This run uses the IHP SG13G2 PDK with a modified .lib file. The gates' delay, capacitance and power values were changed, so the results differ from those of the original IHP SG13G2. The other PDK files (.lef, .gds, wire RC) are unchanged.

<file path="src/rtl/d_cache_mem_bridge.sv">
// d_cache_mem_bridge
// Memory-side responder for the L1 data cache. Turns one cache request at a
// time into an AXI4 master transaction: a line read becomes one INCR burst of
// LINE_WORDS beats, a write becomes one single-beat strobed write.
//
// Ports:
//   clk, rstn            clock, asynchronous active-low reset
//   D_req/D_addr/D_write/D_in/D_type   cache request (sampled in IDLE only)
//   D_out                filled line, word i at [32i+:32]
//   D_wait               request in progress (combinational, stalls same cycle)
//   D_err                one-cycle pulse at completion on SLVERR/DECERR
//   AR*/R*               read address / read data channels
//   AW*/W*/B*            write address / write data / write response channels
module d_cache_mem_bridge #(
  parameter int unsigned LINE_WORDS = 4
) (
  input  logic                      clk,
  input  logic                      rstn,
  input  logic                      D_req,
  input  logic [31:0]               D_addr,
  input  logic                      D_write,
  input  logic [31:0]               D_in,
  input  logic [2:0]                D_type,
  output logic [32*LINE_WORDS-1:0]  D_out,
  output logic                      D_wait,
  output logic                      D_err,
  output logic [31:0]               ARADDR,
  output logic [3:0]                ARLEN,
  output logic                      ARVALID,
  input  logic                      ARREADY,
  input  logic [31:0]               RDATA,
  input  logic [1:0]                RRESP,
  input  logic                      RLAST,
  input  logic                      RVALID,
  output logic                      RREADY,
  output logic [31:0]               AWADDR,
  output logic                      AWVALID,
  input  logic                      AWREADY,
  output logic [31:0]               WDATA,
  output logic [3:0]                WSTRB,
  output logic                      WLAST,
  output logic                      WVALID,
  input  logic                      WREADY,
  input  logic [1:0]                BRESP,
  input  logic                      BVALID,
  output logic                      BREADY
);

  localparam int unsigned CW = (LINE_WORDS > 1) ? $clog2(LINE_WORDS) : 1;

  typedef enum logic [4:0] {
    S_IDLE  = 5'b00001,
    S_RADDR = 5'b00010,
    S_RDATA = 5'b00100,
    S_WREQ  = 5'b01000,
    S_WRESP = 5'b10000
  } state_e;

  state_e                    state_q;
  logic [31:0]               addr_q;
  logic [31:0]               din_q;
  logic [1:0]                type_q;
  logic [CW-1:0]             cnt_q;
  logic [CW-1:0]             cnt_d;
  logic [32*LINE_WORDS-1:0]  dout_q;
  logic                      err_q;
  logic                      err_acc_q;
  logic                      arvalid_q;
  logic                      rready_q;
  logic                      awvalid_q;
  logic                      wvalid_q;
  logic                      bready_q;
  logic                      aw_done_q;
  logic                      w_done_q;
  logic                      aw_done_d;
  logic                      w_done_d;
  logic [3:0]                wstrb;
  logic [31:0]               wdata;
  logic                      unused_ok;

  // Only the error bit of the responses and the size bits of D_type matter.
  assign unused_ok = ^{D_type[2], RRESP[0], BRESP[0]};

  always_comb begin
    aw_done_d = aw_done_q | (awvalid_q & AWREADY);
    w_done_d  = w_done_q  | (wvalid_q  & WREADY);
    cnt_d     = (cnt_q == CW'(LINE_WORDS - 1)) ? '0 : cnt_q + 1'b1;
  end

  always_comb begin
    wstrb = 4'b1111;
    wdata = din_q;
    unique case (type_q)
      2'b00: begin
        wstrb = 4'b0001 << addr_q[1:0];
        wdata = {4{din_q[7:0]}};
      end
      2'b01: begin
        wstrb = addr_q[1] ? 4'b1100 : 4'b0011;
        wdata = {2{din_q[15:0]}};
      end
      default: begin
        wstrb = 4'b1111;
        wdata = din_q;
      end
    endcase
  end

  always_ff @(posedge clk or negedge rstn) begin
    if (!rstn) begin
      state_q   <= S_IDLE;
      addr_q    <= '0;
      din_q     <= '0;
      type_q    <= '0;
      cnt_q     <= '0;
      dout_q    <= '0;
      err_q     <= 1'b0;
      err_acc_q <= 1'b0;
      arvalid_q <= 1'b0;
      rready_q  <= 1'b0;
      awvalid_q <= 1'b0;
      wvalid_q  <= 1'b0;
      bready_q  <= 1'b0;
      aw_done_q <= 1'b0;
      w_done_q  <= 1'b0;
    end else begin
      err_q <= 1'b0;
      unique case (state_q)
        S_IDLE: begin
          if (D_req) begin
            addr_q    <= D_addr;
            din_q     <= D_in;
            type_q    <= D_type[1:0];
            err_acc_q <= 1'b0;
            if (D_write) begin
              state_q   <= S_WREQ;
              awvalid_q <= 1'b1;
              wvalid_q  <= 1'b1;
              aw_done_q <= 1'b0;
              w_done_q  <= 1'b0;
            end else begin
              state_q   <= S_RADDR;
              arvalid_q <= 1'b1;
            end
          end
        end
        S_RADDR: begin
          if (ARREADY) begin
            arvalid_q <= 1'b0;
            rready_q  <= 1'b1;
            cnt_q     <= '0;
            state_q   <= S_RDATA;
          end
        end
        S_RDATA: begin
          if (RVALID) begin
            for (int unsigned i = 0; i < LINE_WORDS; i++) begin
              if (cnt_q == CW'(i)) dout_q[32*i +: 32] <= RDATA;
            end
            cnt_q <= cnt_d;
            // Completion is decided by RLAST alone, never by the beat count.
            if (RLAST) begin
              state_q   <= S_IDLE;
              rready_q  <= 1'b0;
              err_q     <= err_acc_q | RRESP[1];
              err_acc_q <= 1'b0;
            end else begin
              err_acc_q <= err_acc_q | RRESP[1];
            end
          end
        end
        S_WREQ: begin
          aw_done_q <= aw_done_d;
          w_done_q  <= w_done_d;
          if (AWREADY) awvalid_q <= 1'b0;
          if (WREADY)  wvalid_q  <= 1'b0;
          if (aw_done_d && w_done_d) begin
            state_q  <= S_WRESP;
            bready_q <= 1'b1;
          end
        end
        S_WRESP: begin
          if (BVALID) begin
            state_q  <= S_IDLE;
            bready_q <= 1'b0;
            err_q    <= BRESP[1];
          end
        end
        default: state_q <= S_IDLE;
      endcase
    end
  end

  assign D_wait  = (state_q != S_IDLE) | D_req;
  assign D_out   = dout_q;
  assign D_err   = err_q;
  assign ARADDR  = {addr_q[31:4], 4'b0000};
  assign ARLEN   = 4'(LINE_WORDS - 1);
  assign ARVALID = arvalid_q;
  assign RREADY  = rready_q;
  assign AWADDR  = {addr_q[31:2], 2'b00};
  assign AWVALID = awvalid_q;
  assign WDATA   = wdata;
  assign WSTRB   = wstrb;
  assign WLAST   = 1'b1;
  assign WVALID  = wvalid_q;
  assign BREADY  = bready_q;

endmodule
</file>
<file path="config.mk">
export PLATFORM = ihp-sg13g2
export DESIGN_NAME = d_cache_mem_bridge
export DESIGN_NICKNAME = d
export VERILOG_FILES = /design/src/rtl/d_cache_mem_bridge.sv
export SDC_FILE = /design/constraint.sdc
export NUM_CORES = 1
export LEC_CHECK = 0
export ABC_AREA = 0
export BUFFER_PORTS_ARGS = -buffer_cell sg13g2_buf_2
export CAP_MARGIN = 10
export CORE_MARGIN = 18
export CORE_UTILIZATION = 40
export DETAILED_ROUTE_END_ITERATION = 12
export LIB_FILES = /design/modified/sg13g2_stdcell_typ_1p20V_25C.lib
export PLACE_DENSITY = 0.78
export SKIP_CTS_REPAIR_TIMING = 1
export SYNTH_ARGS = -nofsm -noshare
export SYNTH_HDL_FRONTEND = slang
export SYNTH_SLANG_ARGS = --single-unit
</file>
<file path="constraint.sdc">
create_clock -name clk -period 1.98 [get_ports clk]
set_input_delay 0.099 -clock clk [delete_from_list [all_inputs] [get_ports clk]]
set_output_delay 0.099 -clock clk [all_outputs]
set_load 0.05 [all_outputs]
</file>
<file path="ihp-sg13g2_excerpts/config.mk">
# Some lines of ihp-sg13g2/config.mk
# The design's config.mk overrides what is set with ?=.
export DONT_USE_CELLS += \
sg13g2_lgcp_1 \
sg13g2_sighold \
sg13g2_slgcp_1 \
sg13g2_dfrbp_2
export IO_PLACER_V ?= Metal2
export IO_PLACER_H ?= Metal3
export CORE_MARGIN ?= 17.5
export PLACE_DENSITY ?= 0.65
export MIN_ROUTING_LAYER    ?= Metal2
export MAX_ROUTING_LAYER    ?= Metal5
</file>
<file path="ihp-sg13g2_excerpts/tech.lef">
# Some lines of ihp-sg13g2/lef/sg13g2_tech.lef
LAYER Metal1
  TYPE ROUTING ;
  DIRECTION HORIZONTAL ;
  PITCH 0.42 ;
  WIDTH 0.16 ;
END Metal1
LAYER Metal2
  TYPE ROUTING ;
  DIRECTION VERTICAL ;
  PITCH 0.48 ;
  WIDTH 0.20 ;
END Metal2
LAYER Metal3
  TYPE ROUTING ;
  DIRECTION HORIZONTAL ;
  PITCH 0.42 ;
  WIDTH 0.20 ;
END Metal3
LAYER Metal4
  TYPE ROUTING ;
  DIRECTION VERTICAL ;
  PITCH 0.48 ;
  WIDTH 0.20 ;
END Metal4
LAYER Metal5
  TYPE ROUTING ;
  DIRECTION HORIZONTAL ;
  PITCH 0.42 ;
  WIDTH 0.20 ;
END Metal5
# Some lines of ihp-sg13g2/lef/sg13g2_stdcell.lef
SITE CoreSite
  CLASS CORE ;
  SIZE 0.48 BY 3.78 ;
END CoreSite
</file>
<file path="ihp-sg13g2_excerpts/setRC.tcl">
# Some lines of ihp-sg13g2/setRC.tcl
# Resistance in kohm and capacitance in pF, per um of wire. Final timing uses extracted values instead.
set_layer_rc -layer Metal2 -resistance 2.53519E-03 -capacitance 1.69121E-04
set_layer_rc -layer Metal3 -resistance 1.54329E-03 -capacitance 1.82832E-04
set_layer_rc -layer Metal4 -resistance 6.31424E-04 -capacitance 1.66454E-04
set_layer_rc -layer Metal5 -resistance 6.84051E-04 -capacitance 8.57431E-05
set_wire_rc -signal -resistance 2.07259E-03 -capacitance 1.73072E-04
set_wire_rc -clock -resistance 2.48603E-03 -capacitance 1.44812E-04
</file>
<file path="ihp-sg13g2_excerpts/modified/cells.lib">
/* Modified .lib (not the original IHP SG13G2 values) */
/* An excerpt, not the whole library; the values are the modified ones that the flow read. It holds,
   for a selection of cell families, the type with the most instances after synthesis of run 1. It
   also covers part of the worst setup path after layout of run 1. Some of that path's arcs have
   their delay table, with only the index points near the path's slews and loads. Of an arc's
   conditions, only those that set its delay on the path are kept. Further tables are examples, with
   their first few index points only. Everything else is left out. */
/* /design/modified/sg13g2_stdcell_typ_1p20V_25C.lib (modified) */
library (sg13g2_stdcell_typ_1p20V_25C) {
  delay_model : table_lookup;
  capacitive_load_unit (1,pf);
  leakage_power_unit : "1pW";
  time_unit : "1ns";
  voltage_unit : "1V";
  nom_voltage : 1.2;
  power_lut_template (POWER_7x7ds1) {
    variable_1 : input_transition_time;
    variable_2 : total_output_net_capacitance;
  }
  lu_table_template (TIMING_DELAY_7x7ds1) {
    variable_1 : input_net_transition;
    variable_2 : total_output_net_capacitance;
  }
  power_lut_template (passive_POWER_7x1ds1) {
    variable_1 : input_transition_time;
  }
  cell (sg13g2_a21oi_1) {
    area : 9.072;
    cell_leakage_power : 180.874;
    pin (Y) {
      direction : "output";
      function : "!((A1*A2)+B1)";
      timing () {
        related_pin : "A1";
        timing_sense : negative_unate;
        timing_type : combinational;
        cell_rise (TIMING_DELAY_7x7ds1) {
          index_1 ("0.0186, 0.0966");
          index_2 ("0.001, 0.0234");
          values ( \
            "0.0408119, 0.155472", \
            "0.0632036, 0.183711" \
          );
        }
      }
    }
    pin (A1) {
      direction : "input";
      capacitance : 0.00298378;
    }
    pin (A2) {
      direction : "input";
      capacitance : 0.003019;
    }
    pin (B1) {
      direction : "input";
      capacitance : 0.00284951;
    }
  }
  cell (sg13g2_and2_1) {
    area : 9.072;
    cell_leakage_power : 220.176;
    pin (X) {
      direction : "output";
      function : "(A*B)";
      timing () {
        related_pin : "A";
        timing_sense : positive_unate;
        timing_type : combinational;
        cell_rise (TIMING_DELAY_7x7ds1) {
          index_1 ("0.0186, 0.0966");
          index_2 ("0.001, 0.0234, 0.039");
          values ( \
            "0.0477342, 0.097259, 0.128725", \
            "0.0709108, 0.121136, 0.152548" \
          );
        }
      }
    }
    pin (A) {
      direction : "input";
      capacitance : 0.00259341;
    }
    pin (B) {
      direction : "input";
      capacitance : 0.00258684;
    }
  }
  cell (sg13g2_buf_1) {
    area : 7.2576;
    cell_leakage_power : 100.388;
    pin (X) {
      direction : "output";
      function : "A";
      timing () {
        related_pin : "A";
        timing_sense : positive_unate;
        timing_type : combinational;
        cell_rise (TIMING_DELAY_7x7ds1) {
          index_1 ("0.0186, 0.0966, 0.174");
          index_2 ("0.0648, 0.108");
          values ( \
            "0.260825, 0.396595", \
            "0.2991, 0.435077", \
            "0.323495, 0.459291" \
          );
        }
      }
      internal_power () {
        related_pin : "A";
        rise_power (POWER_7x7ds1) {
          index_1 ("0.0186, 0.0966");
          index_2 ("0.001, 0.0234");
          values ( \
            "0.00411438, 0.00440958", \
            "0.003919, 0.00416096" \
          );
        }
      }
    }
    pin (A) {
      direction : "input";
      capacitance : 0.00244446;
    }
  }
  cell (sg13g2_buf_2) {
    area : 9.072;
    pin (X) {
      direction : "output";
      function : "A";
      timing () {
        related_pin : "A";
        timing_sense : positive_unate;
        timing_type : combinational;
        cell_fall (TIMING_DELAY_7x7ds1) {
          index_1 ("0.0186, 0.0966");
          index_2 ("0.0468, 0.078");
          values ( \
            "0.138502, 0.178208", \
            "0.180968, 0.22077" \
          );
        }
      }
    }
    pin (A) {
      direction : "input";
      capacitance : 0.0028288;
    }
  }
  cell (sg13g2_dfrbpq_1) {
    area : 48.9888;
    cell_leakage_power : 684.091;
    pin (Q) {
      direction : "output";
      function : "IQ";
      timing () {
        related_pin : "CLK";
        timing_sense : non_unate;
        timing_type : rising_edge;
        cell_fall (TIMING_DELAY_7x7ds1) {
          index_1 ("0.0186, 0.0966");
          index_2 ("0.0648, 0.108, 0.18");
          values ( \
            "0.324928, 0.428169, 0.599889", \
            "0.365797, 0.468876, 0.641093" \
          );
        }
      }
    }
    pin (CLK) {
      direction : "input";
      capacitance : 0.00376676;
      internal_power () {
        rise_power (passive_POWER_7x1ds1) {
          index_1 ("0.0186, 0.0966");
          values ( \
            "0.00651761, 0.00628969" \
          );
        }
      }
    }
    pin (D) {
      direction : "input";
      capacitance : 0.00193068;
    }
    pin (RESET_B) {
      direction : "input";
      capacitance : 0.00691786;
    }
    ff (IQ,IQN) {
      clear : "RESET_B'";
      clocked_on : "CLK";
      next_state : "D";
    }
  }
  cell (sg13g2_inv_1) {
    area : 5.4432;
    cell_leakage_power : 72.4537;
    pin (Y) {
      direction : "output";
      function : "!(A)";
      timing () {
        related_pin : "A";
        timing_sense : negative_unate;
        timing_type : combinational;
        cell_rise (TIMING_DELAY_7x7ds1) {
          index_1 ("0.0186, 0.0966, 0.174");
          index_2 ("0.001, 0.0234");
          values ( \
            "0.0250889, 0.103574", \
            "0.0485967, 0.155402", \
            "0.0603403, 0.196457" \
          );
        }
      }
    }
    pin (A) {
      direction : "input";
      capacitance : 0.00344094;
    }
  }
  cell (sg13g2_mux2_1) {
    area : 18.144;
    cell_leakage_power : 362.118;
    pin (X) {
      direction : "output";
      function : "(!S*A0)+(S*A1)";
      timing () {
        related_pin : "S";
        timing_sense : negative_unate;
        timing_type : combinational;
        when : "(A0 * !A1)";
        cell_fall (TIMING_DELAY_7x7ds1) {
          index_1 ("0.3294, 0.6408");
          index_2 ("0.001, 0.0234");
          values ( \
            "0.259587, 0.336125", \
            "0.311364, 0.38793" \
          );
        }
      }
      internal_power () {
        related_pin : "S";
        rise_power (POWER_7x7ds1) {
          index_1 ("0.0186, 0.0966, 0.174");
          index_2 ("0.001, 0.0234");
          values ( \
            "0.00626297, 0.00652559", \
            "0.00619995, 0.00644924", \
            "0.00617842, 0.00637886" \
          );
        }
      }
    }
    pin (A0) {
      direction : "input";
      capacitance : 0.00372594;
    }
    pin (A1) {
      direction : "input";
      capacitance : 0.00386538;
    }
    pin (S) {
      direction : "input";
      capacitance : 0.00676742;
    }
  }
  cell (sg13g2_nand2_1) {
    area : 7.2576;
    cell_leakage_power : 112.119;
    pin (Y) {
      direction : "output";
      function : "!(A*B)";
      timing () {
        related_pin : "A";
        timing_sense : negative_unate;
        timing_type : combinational;
        cell_rise (TIMING_DELAY_7x7ds1) {
          index_1 ("0.0186, 0.0966, 0.174");
          index_2 ("0.001, 0.0234");
          values ( \
            "0.0224908, 0.0859917", \
            "0.0432685, 0.128218", \
            "0.0536375, 0.161675" \
          );
        }
      }
    }
    pin (A) {
      direction : "input";
      capacitance : 0.00354969;
    }
    pin (B) {
      direction : "input";
      capacitance : 0.00366309;
    }
  }
  cell (sg13g2_nor2_1) {
    area : 7.2576;
    pin (Y) {
      direction : "output";
      function : "!(A+B)";
      timing () {
        related_pin : "A";
        timing_sense : negative_unate;
        timing_type : combinational;
        cell_rise (TIMING_DELAY_7x7ds1) {
          index_1 ("0.174, 0.3294");
          index_2 ("0.001, 0.0234");
          values ( \
            "0.095731, 0.282059", \
            "0.11493, 0.340336" \
          );
        }
      }
    }
    pin (A) {
      direction : "input";
      capacitance : 0.00297987;
    }
    pin (B) {
      direction : "input";
      capacitance : 0.00286068;
    }
  }
  cell (sg13g2_nor2b_1) {
    area : 9.072;
    cell_leakage_power : 110.719;
    pin (Y) {
      direction : "output";
      function : "!(A+!B_N)";
    }
    pin (A) {
      direction : "input";
      capacitance : 0.00286501;
    }
    pin (B_N) {
      direction : "input";
      capacitance : 0.00222061;
    }
  }
  cell (sg13g2_o21ai_1) {
    area : 9.072;
    cell_leakage_power : 189.96;
    pin (Y) {
      direction : "output";
      function : "!((A1+A2)*B1)";
      timing () {
        related_pin : "A1";
        timing_sense : negative_unate;
        timing_type : combinational;
        cell_rise (TIMING_DELAY_7x7ds1) {
          index_1 ("0.0186, 0.0966");
          index_2 ("0.001, 0.0234");
          values ( \
            "0.0507995, 0.169957", \
            "0.0724647, 0.194584" \
          );
        }
      }
    }
    pin (A1) {
      direction : "input";
      capacitance : 0.00407958;
    }
    pin (A2) {
      direction : "input";
      capacitance : 0.00404213;
    }
    pin (B1) {
      direction : "input";
      capacitance : 0.00388365;
    }
  }
  cell (sg13g2_or4_1) {
    area : 14.5152;
    cell_leakage_power : 145.208;
    pin (X) {
      direction : "output";
      function : "(A+B+C+D)";
      timing () {
        related_pin : "A";
        timing_sense : positive_unate;
        timing_type : combinational;
        cell_rise (TIMING_DELAY_7x7ds1) {
          index_1 ("0.0186, 0.0966");
          index_2 ("0.001, 0.0234, 0.039");
          values ( \
            "0.0641725, 0.130331, 0.172307", \
            "0.105098, 0.171112, 0.213102" \
          );
        }
      }
    }
    pin (A) {
      direction : "input";
      capacitance : 0.00318306;
    }
    pin (B) {
      direction : "input";
      capacitance : 0.00307149;
    }
    pin (C) {
      direction : "input";
      capacitance : 0.0030312;
    }
    pin (D) {
      direction : "input";
      capacitance : 0.00293022;
    }
  }
  cell (sg13g2_tiehi) {
    area : 7.2576;
    cell_leakage_power : 50.5175;
    pin (L_HI) {
      direction : "output";
      function : "1";
    }
  }
}
</file>
# results with the modified .lib
[Word-level counts from Yosys, hierarchy flattened]
Cells that the tools add are included.
Operators by class
  add/sub/neg operators: 1
  equality and inequality tests: 20
  shift operators: 1
  mux-type cells: 44
  bitwise logic cells: 6
  reduce and logical (&&, ||, !) cells: 22
Operators with widths (number)
  one-hot mux 32 bit (2 select lines): 1
  2-to-1 mux 5 bit: 6
  one-hot mux 5 bit (5 select lines): 1
  AND reduction 3 bit: 8
  2-to-1 mux 1 bit: 20
  != test 2 bit (second input constant): 10
  one-hot mux 1 bit (2 select lines): 9
  AND reduction 4 bit: 4
  nonzero test 2 bit: 5
  2-to-1 mux 4 bit: 2
  one-hot mux 4 bit (2 select lines): 1
  2-to-1 mux 2 bit: 3
  AND reduction 6 bit: 1
  equality test 5 x 1 -> 1 bit (second input constant): 1
  equality test 5 x 2 -> 1 bit (second input constant): 1
  equality test 5 x 3 -> 1 bit (second input constant): 1
  equality test 5 x 4 -> 1 bit (second input constant): 1
  equality test 5 bit (second input constant): 1
  != test 5 x 1 -> 1 bit (second input constant): 1
  equality test 2 x 1 -> 1 bit (second input constant): 2
  equality test 2 bit (second input constant): 2
  zero test 2 bit: 2
  bitwise OR 1 bit: 4
  one-hot mux 2 bit (2 select lines): 1
  5 further kinds: 6
Storage, ports and cells
  flip-flop bits (word level): 210
  logic and storage cells: 112

[Depth between registers and ports, before layout]
Gate-level depths: netlist of run 1.
  word-level depth: 5
  depth in mapped cells: 7

[Worst setup path after synthesis of run 1]
OpenSTA, ideal clock, no wires.
  kind: register -> register
  start: reg state_q[1]
  end: reg dout_q[10], in the netlist D_out[10]
  library setup time: 0.136 ns
  data arrival time: 1.186 ns
  data required time: 1.844 ns
  setup slack: 0.658 ns
  cell stages (with the launch flop): 8
  buffers on the path: 3
  path through: dfrbpq_1 -> nand2b_2 -> or4_1 -> buf_4 -> nor3_2 -> buf_8 -> buf_16 -> mux2_1
Between the ends
  cells in the longest elaborated chain, start to end: 2
RTL lines
  from (decl): line 59  | state_e state_q;
  from (signal assigned): line 111  | state_q <= S_IDLE;
  from (signal assigned): line 136  | state_q <= S_WREQ;
  from (signal assigned): line 142  | state_q <= S_RADDR;
  equality test 5 x 3 -> 1 bit: line 128  | unique case (state_q)
  AND reduction 3 bit (no line)
  to (signal assigned): line 116  | dout_q <= '0;
  to (signal, indexed assignment): line 158  | if (cnt_q == CW'(i)) dout_q[32*i +: 32] <= RDATA;
  to (decl): line 65  | logic [32*LINE_WORDS-1:0] dout_q;
No other way between the ends.
A chain may end at the register's enable or synchronous reset.

[Worst setup path after layout of run 1]
  start: reg type_q[1]
  end: out WDATA[12]
Between the ends
  cells in the longest elaborated chain, start to end: 2
  elaborated cells on any way between the ends: 3
  classes of those cells: eq/ne (1); mux (1); reduce/logical (1)
RTL lines
  from (decl): line 62  | logic [1:0] type_q;
  from (signal assigned): line 133  | type_q <= D_type[1:0];
  equality test 2 x 1 -> 1 bit / zero test 2 bit (equally long branches): line 93  | unique case (type_q)
  one-hot mux 32 bit (2 select lines) *: line 93
  to (decl): line 39  | output logic [31:0] WDATA,
Every way passes the cells marked *; elsewhere a longest branch is shown, timed or not.

[The excerpt's cells in the synthesized netlist of run 1]
Instances and area
  dfrbpq_1: number 210, area 10287.6 um^2
  mux2_1: number 210, area 3810.2 um^2
  buf_1: number 83, area 602.4 um^2
  o21ai_1: number 18, area 163.3 um^2
  nand2_1: number 14, area 101.6 um^2
  a21oi_1: number 12, area 108.9 um^2
  nor2b_1: number 11, area 99.8 um^2
  inv_1: number 11, area 59.9 um^2
  nor2_1: number 10, area 72.6 um^2
  and2_1: number 4, area 36.3 um^2
  or4_1: number 1, area 14.5 um^2
  tiehi: number 1, area 7.3 um^2
  types not in the excerpt (16): number 60, area 1155.6 um^2
  all cells: number 645, area 16520.0 um^2

[Worst setup path after layout of run 1, arc by arc]
Loads are pin plus wire capacitance. Wire resistance can move a delay away from a plain table lookup.
Launch
  kind: register -> output
  clock arrival at the launching flip-flop: 0.3536 ns
Arcs
  dfrbpq_1: arc CLK -> Q, edges rise -> fall, input wire delay 0.0000 ns, input transition 0.0348 ns, load 0.0658 pF, cell delay 0.3353 ns
  nor2_1: arc A -> Y, edges fall -> rise, input wire delay 0.0005 ns, input transition 0.2217 ns, load 0.0027 pF, cell delay 0.1167 ns
  buf_1: arc A -> X, edges rise -> rise, input wire delay 0.0000 ns, input transition 0.0795 ns, load 0.0740 pF, cell delay 0.3188 ns
  mux2_1: arc S -> X, edges rise -> fall, input wire delay 0.0014 ns, input transition 0.3439 ns, load 0.0114 pF, cell delay 0.2975 ns
  buf_2: arc A -> X, edges fall -> fall, input wire delay 0.0002 ns, input transition 0.0699 ns, load 0.0573 pF, cell delay 0.1790 ns
End of the path
  data arrival time: 1.6044 ns
  data required time: 1.8810 ns
  setup slack: 0.2766 ns

# results with the modified .lib
==> flow_summary.ini, run 1 <==
[status]
status = complete, no violations

[grt]
antenna_found_initial = 0
gr-total-overflow = 0
grt_pass1_wl_um = 52640
grt_pass1_vias = 6497
groute.usage.overall_pct = 8.090
grt_max_degree = 9

[floorplan]
die_w_um = 239.2
die_height_um = 239.2
num_rows = 53
core-area_um2 = 40580
tap_cells = 0
initial_utilization_pct = 40.71
die_area_um2 = 57230
io_pins = 353

[cts]
path_clk_slew_ps = 30
h-tree-depth = 2
cts_sinks = 210
clk_path_buf_depth = 3
numCtsBuffers = 32
clock_latency_ps = 350
cts_root_buf = buf_8
tritoncts = built

[sta]
slew_violations = 0
finalHoldViolCount = 0
slew_headroom_pct = 83.67
finalCritPeriodShare_pct = 86.03
finalCriticalPeriod_ps = 1703
rsz0062_at_grt = false
worstMarginPinSlew_ps = 409.4
drv_fanout = 0
fmax_mhz = 587.1
finClkSkew_ps = 12.80
setup_viol = 0
tns_ps = 0

[drt]
routed_wl_um = 39540
viasPerCell = 5.707
wl_metal3_um = 18670
drc_errors = 0
firstDrtPassIters = 4
wl_per_cell_um = 36.21
route.antenna.remaining_nets = 0
dr_wl_metal4_um = 599
vias = 6232
drtIter0Drc = 376
wl_metal2_um = 20250

[power_and_ir_drop]
clkPwrFrac_pct = 23.1
vdd_drop_max_mv = 11.17
combPwrFrac_pct = 39.3
intPower_uw = 7153
p_seq_share_pct = 37.5
p_per_area_nw_per_um2 = 589.1
p_leak_uw = 1.297
p_switching_uw = 5747
swShare_pct = 44.54

[placed_design]
place_congestion = 0.6172
dp_hpwl_um = 29590
port_buffers = 338
dp_cells = 972
dpl_cell_area_um2 = 19090

[final_layout]
final_cell_count_no_fill = 1092
layout-drive-gt1-share_pct = 37.36
antenna_cells = 0
syn_to_final_growth_pct = 32.56
design_area_um2 = 21900
final_nets = 1205
finalCoreUtilization_pct = 53.97

[synth]
yosysTopAreaCell = dfrbpq_1
synthTopCellsByArea = dfrbpq_1 62%, mux2_1 23%, buf_1 3.6%, buf_16 2.5%, buf_8 1.7%
synth_top_area_share_pct = 62.27
synthesis.area_um2 = 16520
synth_seq_cells = 210
yosys_warnings = 1
ys_types = 28
syn_avg_cell_area_um2 = 25.61
ys_seq_area_share_pct = 62.27
syn_inst = 645

[critical_path]
required_ps = 1880
crit_type = flip-flop to output pin
worstPathMaxFanout = 8
cp-start-kind = flip-flop
worst_setup_path_end_kind = output pin
cp.arrival_ps = 1600

[run]
drv_cap = 0

[min_path]
holdCritPathClass = input pin to flip-flop
cells by family after synthesis:
| logic type | synth area share [%] |
|---|---|
| simple gates | 3.877 |
| compound gates | 2.064 |
| flops | 62.27 |
| buf+inv | 8.633 |
| mux | 23.06 |
| other cells | 0.08786 |
worst paths after layout:
path                       cells after the start  slack (ps)               endpoint                   start
min in group asynchronous                      2         180   din_q[6]$_DFFE_PN0P_                    rstn
max                                            4         280              WDATA[12]   type_q[1]$_DFFE_PN0P_
min                                            3           3        D_err$_DFF_PN0_                RRESP[1]
max reg2reg                                    6         300  D_out[11]$_DFFE_PN0P_  state_q[1]$_DFFE_PN0P_
min reg2reg                                    2         300    ARVALID$_DFFE_PN0P_     ARVALID$_DFFE_PN0P_
max in group asynchronous                      4        1190  D_out[90]$_DFFE_PN0P_                    rstn
cells in the mapped netlist:
master,number
nand4_1,2
and2_1,4
nand3_1,5
nor3_1,1
tielo,1
nand2b_2,1
buf_4,5
buf_1,83
or2_1,1
inv_1,11
nand3b_1,2
nor4_1,4
or4_1,1
nand2_1,14
nor4_2,2
buf_16,9
tiehi,1
nor3_2,3
dfrbpq_1,210
nand2b_1,6
mux2_1,210
buf_8,12
o21ai_1,18
nor2_1,10
a22oi_1,4
a21o_1,2
a21oi_1,12
nor2b_1,11
registers in the layout, summed over array words and instances, names as in the netlist:
register   flops
BREADY         1
RREADY         1
ARVALID        1
D_out        128
state_q        5
aw_done_q      1
cnt_q          2
type_q         2
err_acc_q      1
AWVALID        1
WVALID         1
D_err          1
w_done_q       1
din_q         32
addr_q        32
power groups by stage:
stage / sequential (uW) / combinational [uW] / clock (uW)
after floorplan: 5150 / 3290 / 0
after global placement: 4810 / 4860 / 0
after detailed placement: 4840 / 4900 / 0
after CTS: 4810 / 4920 / 3020
after global routing: 4930 / 5300 / 3180
final: 4840 / 5070 / 2990
through the flow:
step | hold slack (ps) | power [uW] | setup WS, ps
finish | 3.476 | 12900 | 276.6
floorplan | 174.1 | 8440 | 657.7
global route | 1.125 | 13410 | 187.4
detailed placement | 259.8 | 9738 | 315.1
global placement | 253.8 | 9670 | 349.0
CTS | -112.4 | 12760 | 290.7
worst max-delay path, cell delays in order, from the launching register on:
cell      delay (ps)
dfrbpq_1         340
nor2_1           120
buf_1            320
mux2_1           300
buf_2            180
metal layers:
layer / vias up / global-route usage (%) / share of wire, %
Metal1: 3221 / - / -
Metal2: 2904 / 18.22 / 51
Metal3: 105 / 14.48 / 47
Metal4: 2 / 0 / 1.5
Metal5: - / 0 / 0.053
cell usage in the layout, fill, tap and decap left out, types with 12 or more instances in the layout:
cell type        n
buf_2          359
buf_16          28
o21ai_1         18
dfrbpq_1       210
mux2_1         210
buf_1           59
dlygate4sd3_1   86
nand2_1         14
a21oi_1         12
final cells by class:
type / count / area [um2]
inverters: 11 / 59.88
flip-flops and latches: 210 / 10290
fillers: 1978 / 18680
tie cells: 11 / 79.83
clock inverters: 1 / 18.14
clock buffers: 33 / 1388
repair buffers: 513 / 5274
multi-input cells: 313 / 4792
No activity file was read; power rests on OpenSTA's default activity.
==> run 2, diff against run 1 <==
Clock period 1.98 ns to 2.1 ns, I/O delays scaled along.
# results with the modified .lib
==> flow_summary.ini, run 2 (synthesis gave the netlist of run 1 again) <==
[sta]
finalCritPeriodShare_pct = 89.82
finalHoldViolCount = 0
slew_headroom_pct = 69.60
finClkSkew_ps = 14.98
setup_viol = 0
slew_violations = 0
tns_ps = 0
finalCriticalPeriod_ps = 1886
worstMarginPinSlew_ps = 762.2
rsz0062_at_grt = false
fmax_mhz = 530.2
drv_fanout = 0

[grt]
gr-total-overflow = 0
grt_pass1_wl_um = 53110
grt_max_degree = 9
grt_pass1_vias = 6583
antenna_found_initial = 0
groute.usage.overall_pct = 8.072

[final_layout]
fill_cells = 2018
multi_input_area_um2 = 4792
final_nets = 1195
finalCoreUtilization_pct = 53.56
final_cell_mix = 349 x buf_2, 210 x dfrbpq_1, 210 x mux2_1
seq_area_um2 = 10290
syn_to_final_growth_pct = 31.57
largest_reg_flops = 128
antenna_cells = 0
layout-drive-gt1-share_pct = 36.88
layout_commonest_cell = buf_2

[drt]
routed_wl_um = 39600
firstDrtPassIters = 4
wl_metal2_um = 19760
wl_metal3_um = 18850
route.antenna.remaining_nets = 0
dr.max_layer_used = Metal5
wl_per_cell_um = 36.60
drc_errors = 0
viasPerCell = 5.872
drtIter0Drc = 317
vias = 6354
dr_wl_metal4_um = 981

[floorplan]
core-area_um2 = 40580
io_pins = 353
die_area_um2 = 57230
num_rows = 53
die_height_um = 239.2
die_w_um = 239.2
initial_utilization_pct = 40.71
tap_cells = 0

[power_and_ir_drop]
p_switching_uw = 5434
p_seq_share_pct = 37.4
swShare_pct = 44.61
vdd_drop_max_mv = 9.200
intPower_uw = 6746
clkPwrFrac_pct = 23.3
combPwrFrac_pct = 39.3
p_per_area_nw_per_um2 = 560.4
p_leak_uw = 1.297

[cts]
path_clk_slew_ps = 30
tritoncts = built
numCtsBuffers = 32
clock_latency_ps = 360
clk_path_buf_depth = 3
cts_root_buf = buf_8
cts_sinks = 210
h-tree-depth = 2

[min_path]
holdCritPathClass = input pin to flip-flop
hp-start = RLAST

[status]
status = complete, no violations

[critical_path]
critPathTopFamily = simple AND/OR/NAND/NOR gates
worstPathMaxFanout = 8
required_ps = 2000
max_stage_delay_ps = 620
timing.rr.start = state_q[1]$_DFFE_PN0P_
crit_start = type_q[1]$_DFFE_PN0P_
crit_type = flip-flop to output pin
cp-start-kind = flip-flop
worst_setup_path_end_kind = output pin
cp.arrival_ps = 1780
crit_path_cell_trace = nor2_1 > mux2_1 > buf_2
crit_buf_inv = 1
cp_slowest_cell = nor2_1

[run]
drv_cap = 0

[placed_design]
dp_hpwl_um = 29340
port_buffers = 338
place_congestion = 0.6135
[run 2: final cells by class]
cell class | count | area share (%)
clock buffer | 33 | 6.386
clock inverter | 1 | 0.08348
multi-input combinational | 313 | 22.05
tie | 11 | 0.3673
timing repair buffer | 503 | 23.51
sequential | 210 | 47.33
inverter | 11 | 0.2755
[run 2: stage by stage]
step	instance area, um2	std cells	hold WS [ps]	power (uW)	setup WS, ps
5_1_grt	21730	1082	0.8739	12650	149.5
2_1_floorplan	16590	654	180.1	7957	777.7
3_5_place_dp	19010	967	264.2	9173	391.6
3_3_place_gp	19010	967	262.1	9111	422.3
4_1_cts	20410	1001	-107.9	12040	281.5
6_report	21730	1082	4.207	12180	213.8
[run 2: worst min-delay path: cells and delay by family]
kind | cells | cell delay, ps
simple gates | 2 | 110
buf+inv | 1 | 70
compound gates | 1 | 40
[run 2: power groups by stage]
stage	Sequential, uW	Clock [uW]	Combinational (uW)
3_3_place_gp	4540	0	4580
3_5_place_dp	4560	0	4610
2_1_floorplan	4860	0	3100
4_1_cts	4530	2870	4640
6_report	4550	2840	4790
5_1_grt	4640	3010	5000
[run 2: worst paths after layout]
path | endpoint | slack [ps] | depth (start not counted)
worst max register to register | D_out[87]$_DFFE_PN0P_ | 370 | 6
worst min-delay path | err_acc_q$_DFFE_PN0P_ | 4 | 4
worst max-delay path | WDATA[9] | 210 | 3
min in group asynchronous | addr_q[14]$_DFFE_PN0P_ | 220 | 2
max in group asynchronous | D_out[93]$_DFFE_PN0P_ | 1240 | 4
worst min register to register | ARVALID$_DFFE_PN0P_ | 300 | 2
[run 2: metal layers]
| metal | up-vias | track usage, % |
|---|---|---|
| Metal5 | - | 0 |
| Metal4 | 2 | 0 |
| Metal3 | 131 | 14.54 |
| Metal2 | 3021 | 18.06 |
| Metal1 | 3200 | - |
==> run 3, diff against run 2 <==
Settings changed: CORE_UTILIZATION 40 to 50, PLACE_DENSITY 0.78 to 0.92, REMOVE_ABC_BUFFERS set to 1, SKIP_LAST_GASP set to 1.
# results with the modified .lib
==> flow_summary.ini, run 3 (synthesis gave the netlist of run 1 again) <==
[final_layout]
finalCoreUtilization_pct = 68.37
layout-drive-gt1-share_pct = 35.66
largest_reg_flops = 128
final_cell_mix = 349 x buf_2, 210 x dfrbpq_1, 210 x mux2_1
layout_commonest_cell = buf_2
antenna_cells = 0
final_cell_count_no_fill = 1105
final_nets = 1218
syn_to_final_growth_pct = 33.40

[grt]
grt_max_degree = 9
groute.usage.overall_pct = 9.787
gr-total-overflow = 0
grt_pass1_vias = 6477
grt_pass1_wl_um = 52710
antenna_found_initial = 0

[power_and_ir_drop]
vdd_drop_max_mv = 7.630
total_power_uw = 12160
p_leak_uw = 0.8445
p_per_area_nw_per_um2 = 551.8

[sta]
finalHoldViolCount = 0
worstMarginPinSlew_ps = 397.5
slew_headroom_pct = 84.15
setup_viol = 0
drv_fanout = 0
setup_ws_ps = 143.3
finalCriticalPeriod_ps = 1957
rsz0062_at_grt = false
slew_violations = 0
finalCritPeriodShare_pct = 93.18
finClkSkew_ps = 9.129
fmax_mhz = 511.1
tns_ps = 0

[drt]
viasPerCell = 5.970
wl_per_cell_um = 36.08
drc_errors = 0
routed_wl_um = 39870
vias = 6597
firstDrtPassIters = 4
drtIter0Drc = 384
route.antenna.remaining_nets = 0

[min_path]
hp-start = RDATA[13]
holdCritPathClass = input pin to flip-flop
worst_hold_path.num_cells = 2
holdPathEnd = D_out[109]$_DFFE_PN0P_

[cts]
clk_path_buf_depth = 3
path_clk_slew_ps = 30
h-tree-depth = 2
cts_root_buf = buf_8
clock_latency_ps = 360
tritoncts = built
cts_sinks = 210
numCtsBuffers = 32

[critical_path]
required_ps = 2320
timing.rr.start = state_q[1]$_DFFE_PN0P_
cp.arrival_ps = 2180
critPathTopFamily = buffers and inverters
worst_setup_path_end_kind = flip-flop
reg2reg_slack_ps = 140
crit_path_cell_trace = nand2b_2 > nor4_1 > nand3_1 > dlygate4sd3_1 > o21ai_1 > dlygate4sd3_1
worstPathMaxFanout = 7
cp-start-kind = flip-flop
worstRegToRegCells = 6
crit_type = flip-flop to flip-flop
crit_buf_inv = 2
cp_slowest_cell = dlygate4sd3_1
rr_endpoint = D_err$_DFF_PN0_
crit_top_cell = dlygate4sd3_1
max_stage_delay_ps = 470

[floorplan]
initial_utilization_pct = 51.25
die_w_um = 217.8
tap_cells = 0
num_rows = 47
io_pins = 353
core-area_um2 = 32230
die_area_um2 = 47420
die_height_um = 217.8

[status]
status = complete, no violations

[run]
drv_cap = 0

[placed_design]
place_congestion = 0.5853
place_ws_ps = 361.5
port_buffers = 338
dp_hpwl_um = 28930
dp_cells = 972
-- run 3: power breakdown --
group / switching [uW] / internal (uW) / total (uW)
registers: 559 / 3980 / 4540
clock network: 1310 / 1520 / 2820
logic: 3540 / 1260 / 4800
-- run 3: stage by stage --
step	hold WS (ps)	instance area, um2
2_1_floorplan	180.1	15220
3_3_place_gp	262.7	19010
3_5_place_dp	264.8	19010
4_1_cts	-114.7	20420
5_1_grt	-4.450	22040
6_report	17.67	22040
-- run 3: cell type report --
class	count	area, um2
inverter	11	59.88
multi-input combinational	313	4792
fill	1272	10200
tie	11	79.83
timing repair buffer	526	5412
clock buffer	33	1388
clock inverter	1	18.14
sequential	210	10290
-- run 3: worst max-delay path by stage --
stage,start,end,cells past startpoint
finish,state_q[1]$_DFFE_PN0P_,D_err$_DFF_PN0_,6
CTS,state_q[1]$_DFFE_PN0P_,D_out[16]$_DFFE_PN0P_,6
detailed placement,state_q[1]$_DFFE_PN0P_,D_out[16]$_DFFE_PN0P_,6
floorplan,state_q[3]$_DFFE_PN0P_,addr_q[0]$_DFFE_PN0P_,3
global route,state_q[1]$_DFFE_PN0P_,D_err$_DFF_PN0_,6
global placement,state_q[1]$_DFFE_PN0P_,D_out[97]$_DFFE_PN0P_,5
-- run 3: layer usage --
layer | track usage (%) | routed length [um] | vias up
Metal5 | 0 | 0 | -
Metal4 | 0.2041 | 1012 | 0
Metal3 | 13.89 | 15040 | 130
Metal2 | 26.53 | 23820 | 3222
Metal1 | - | - | 3245
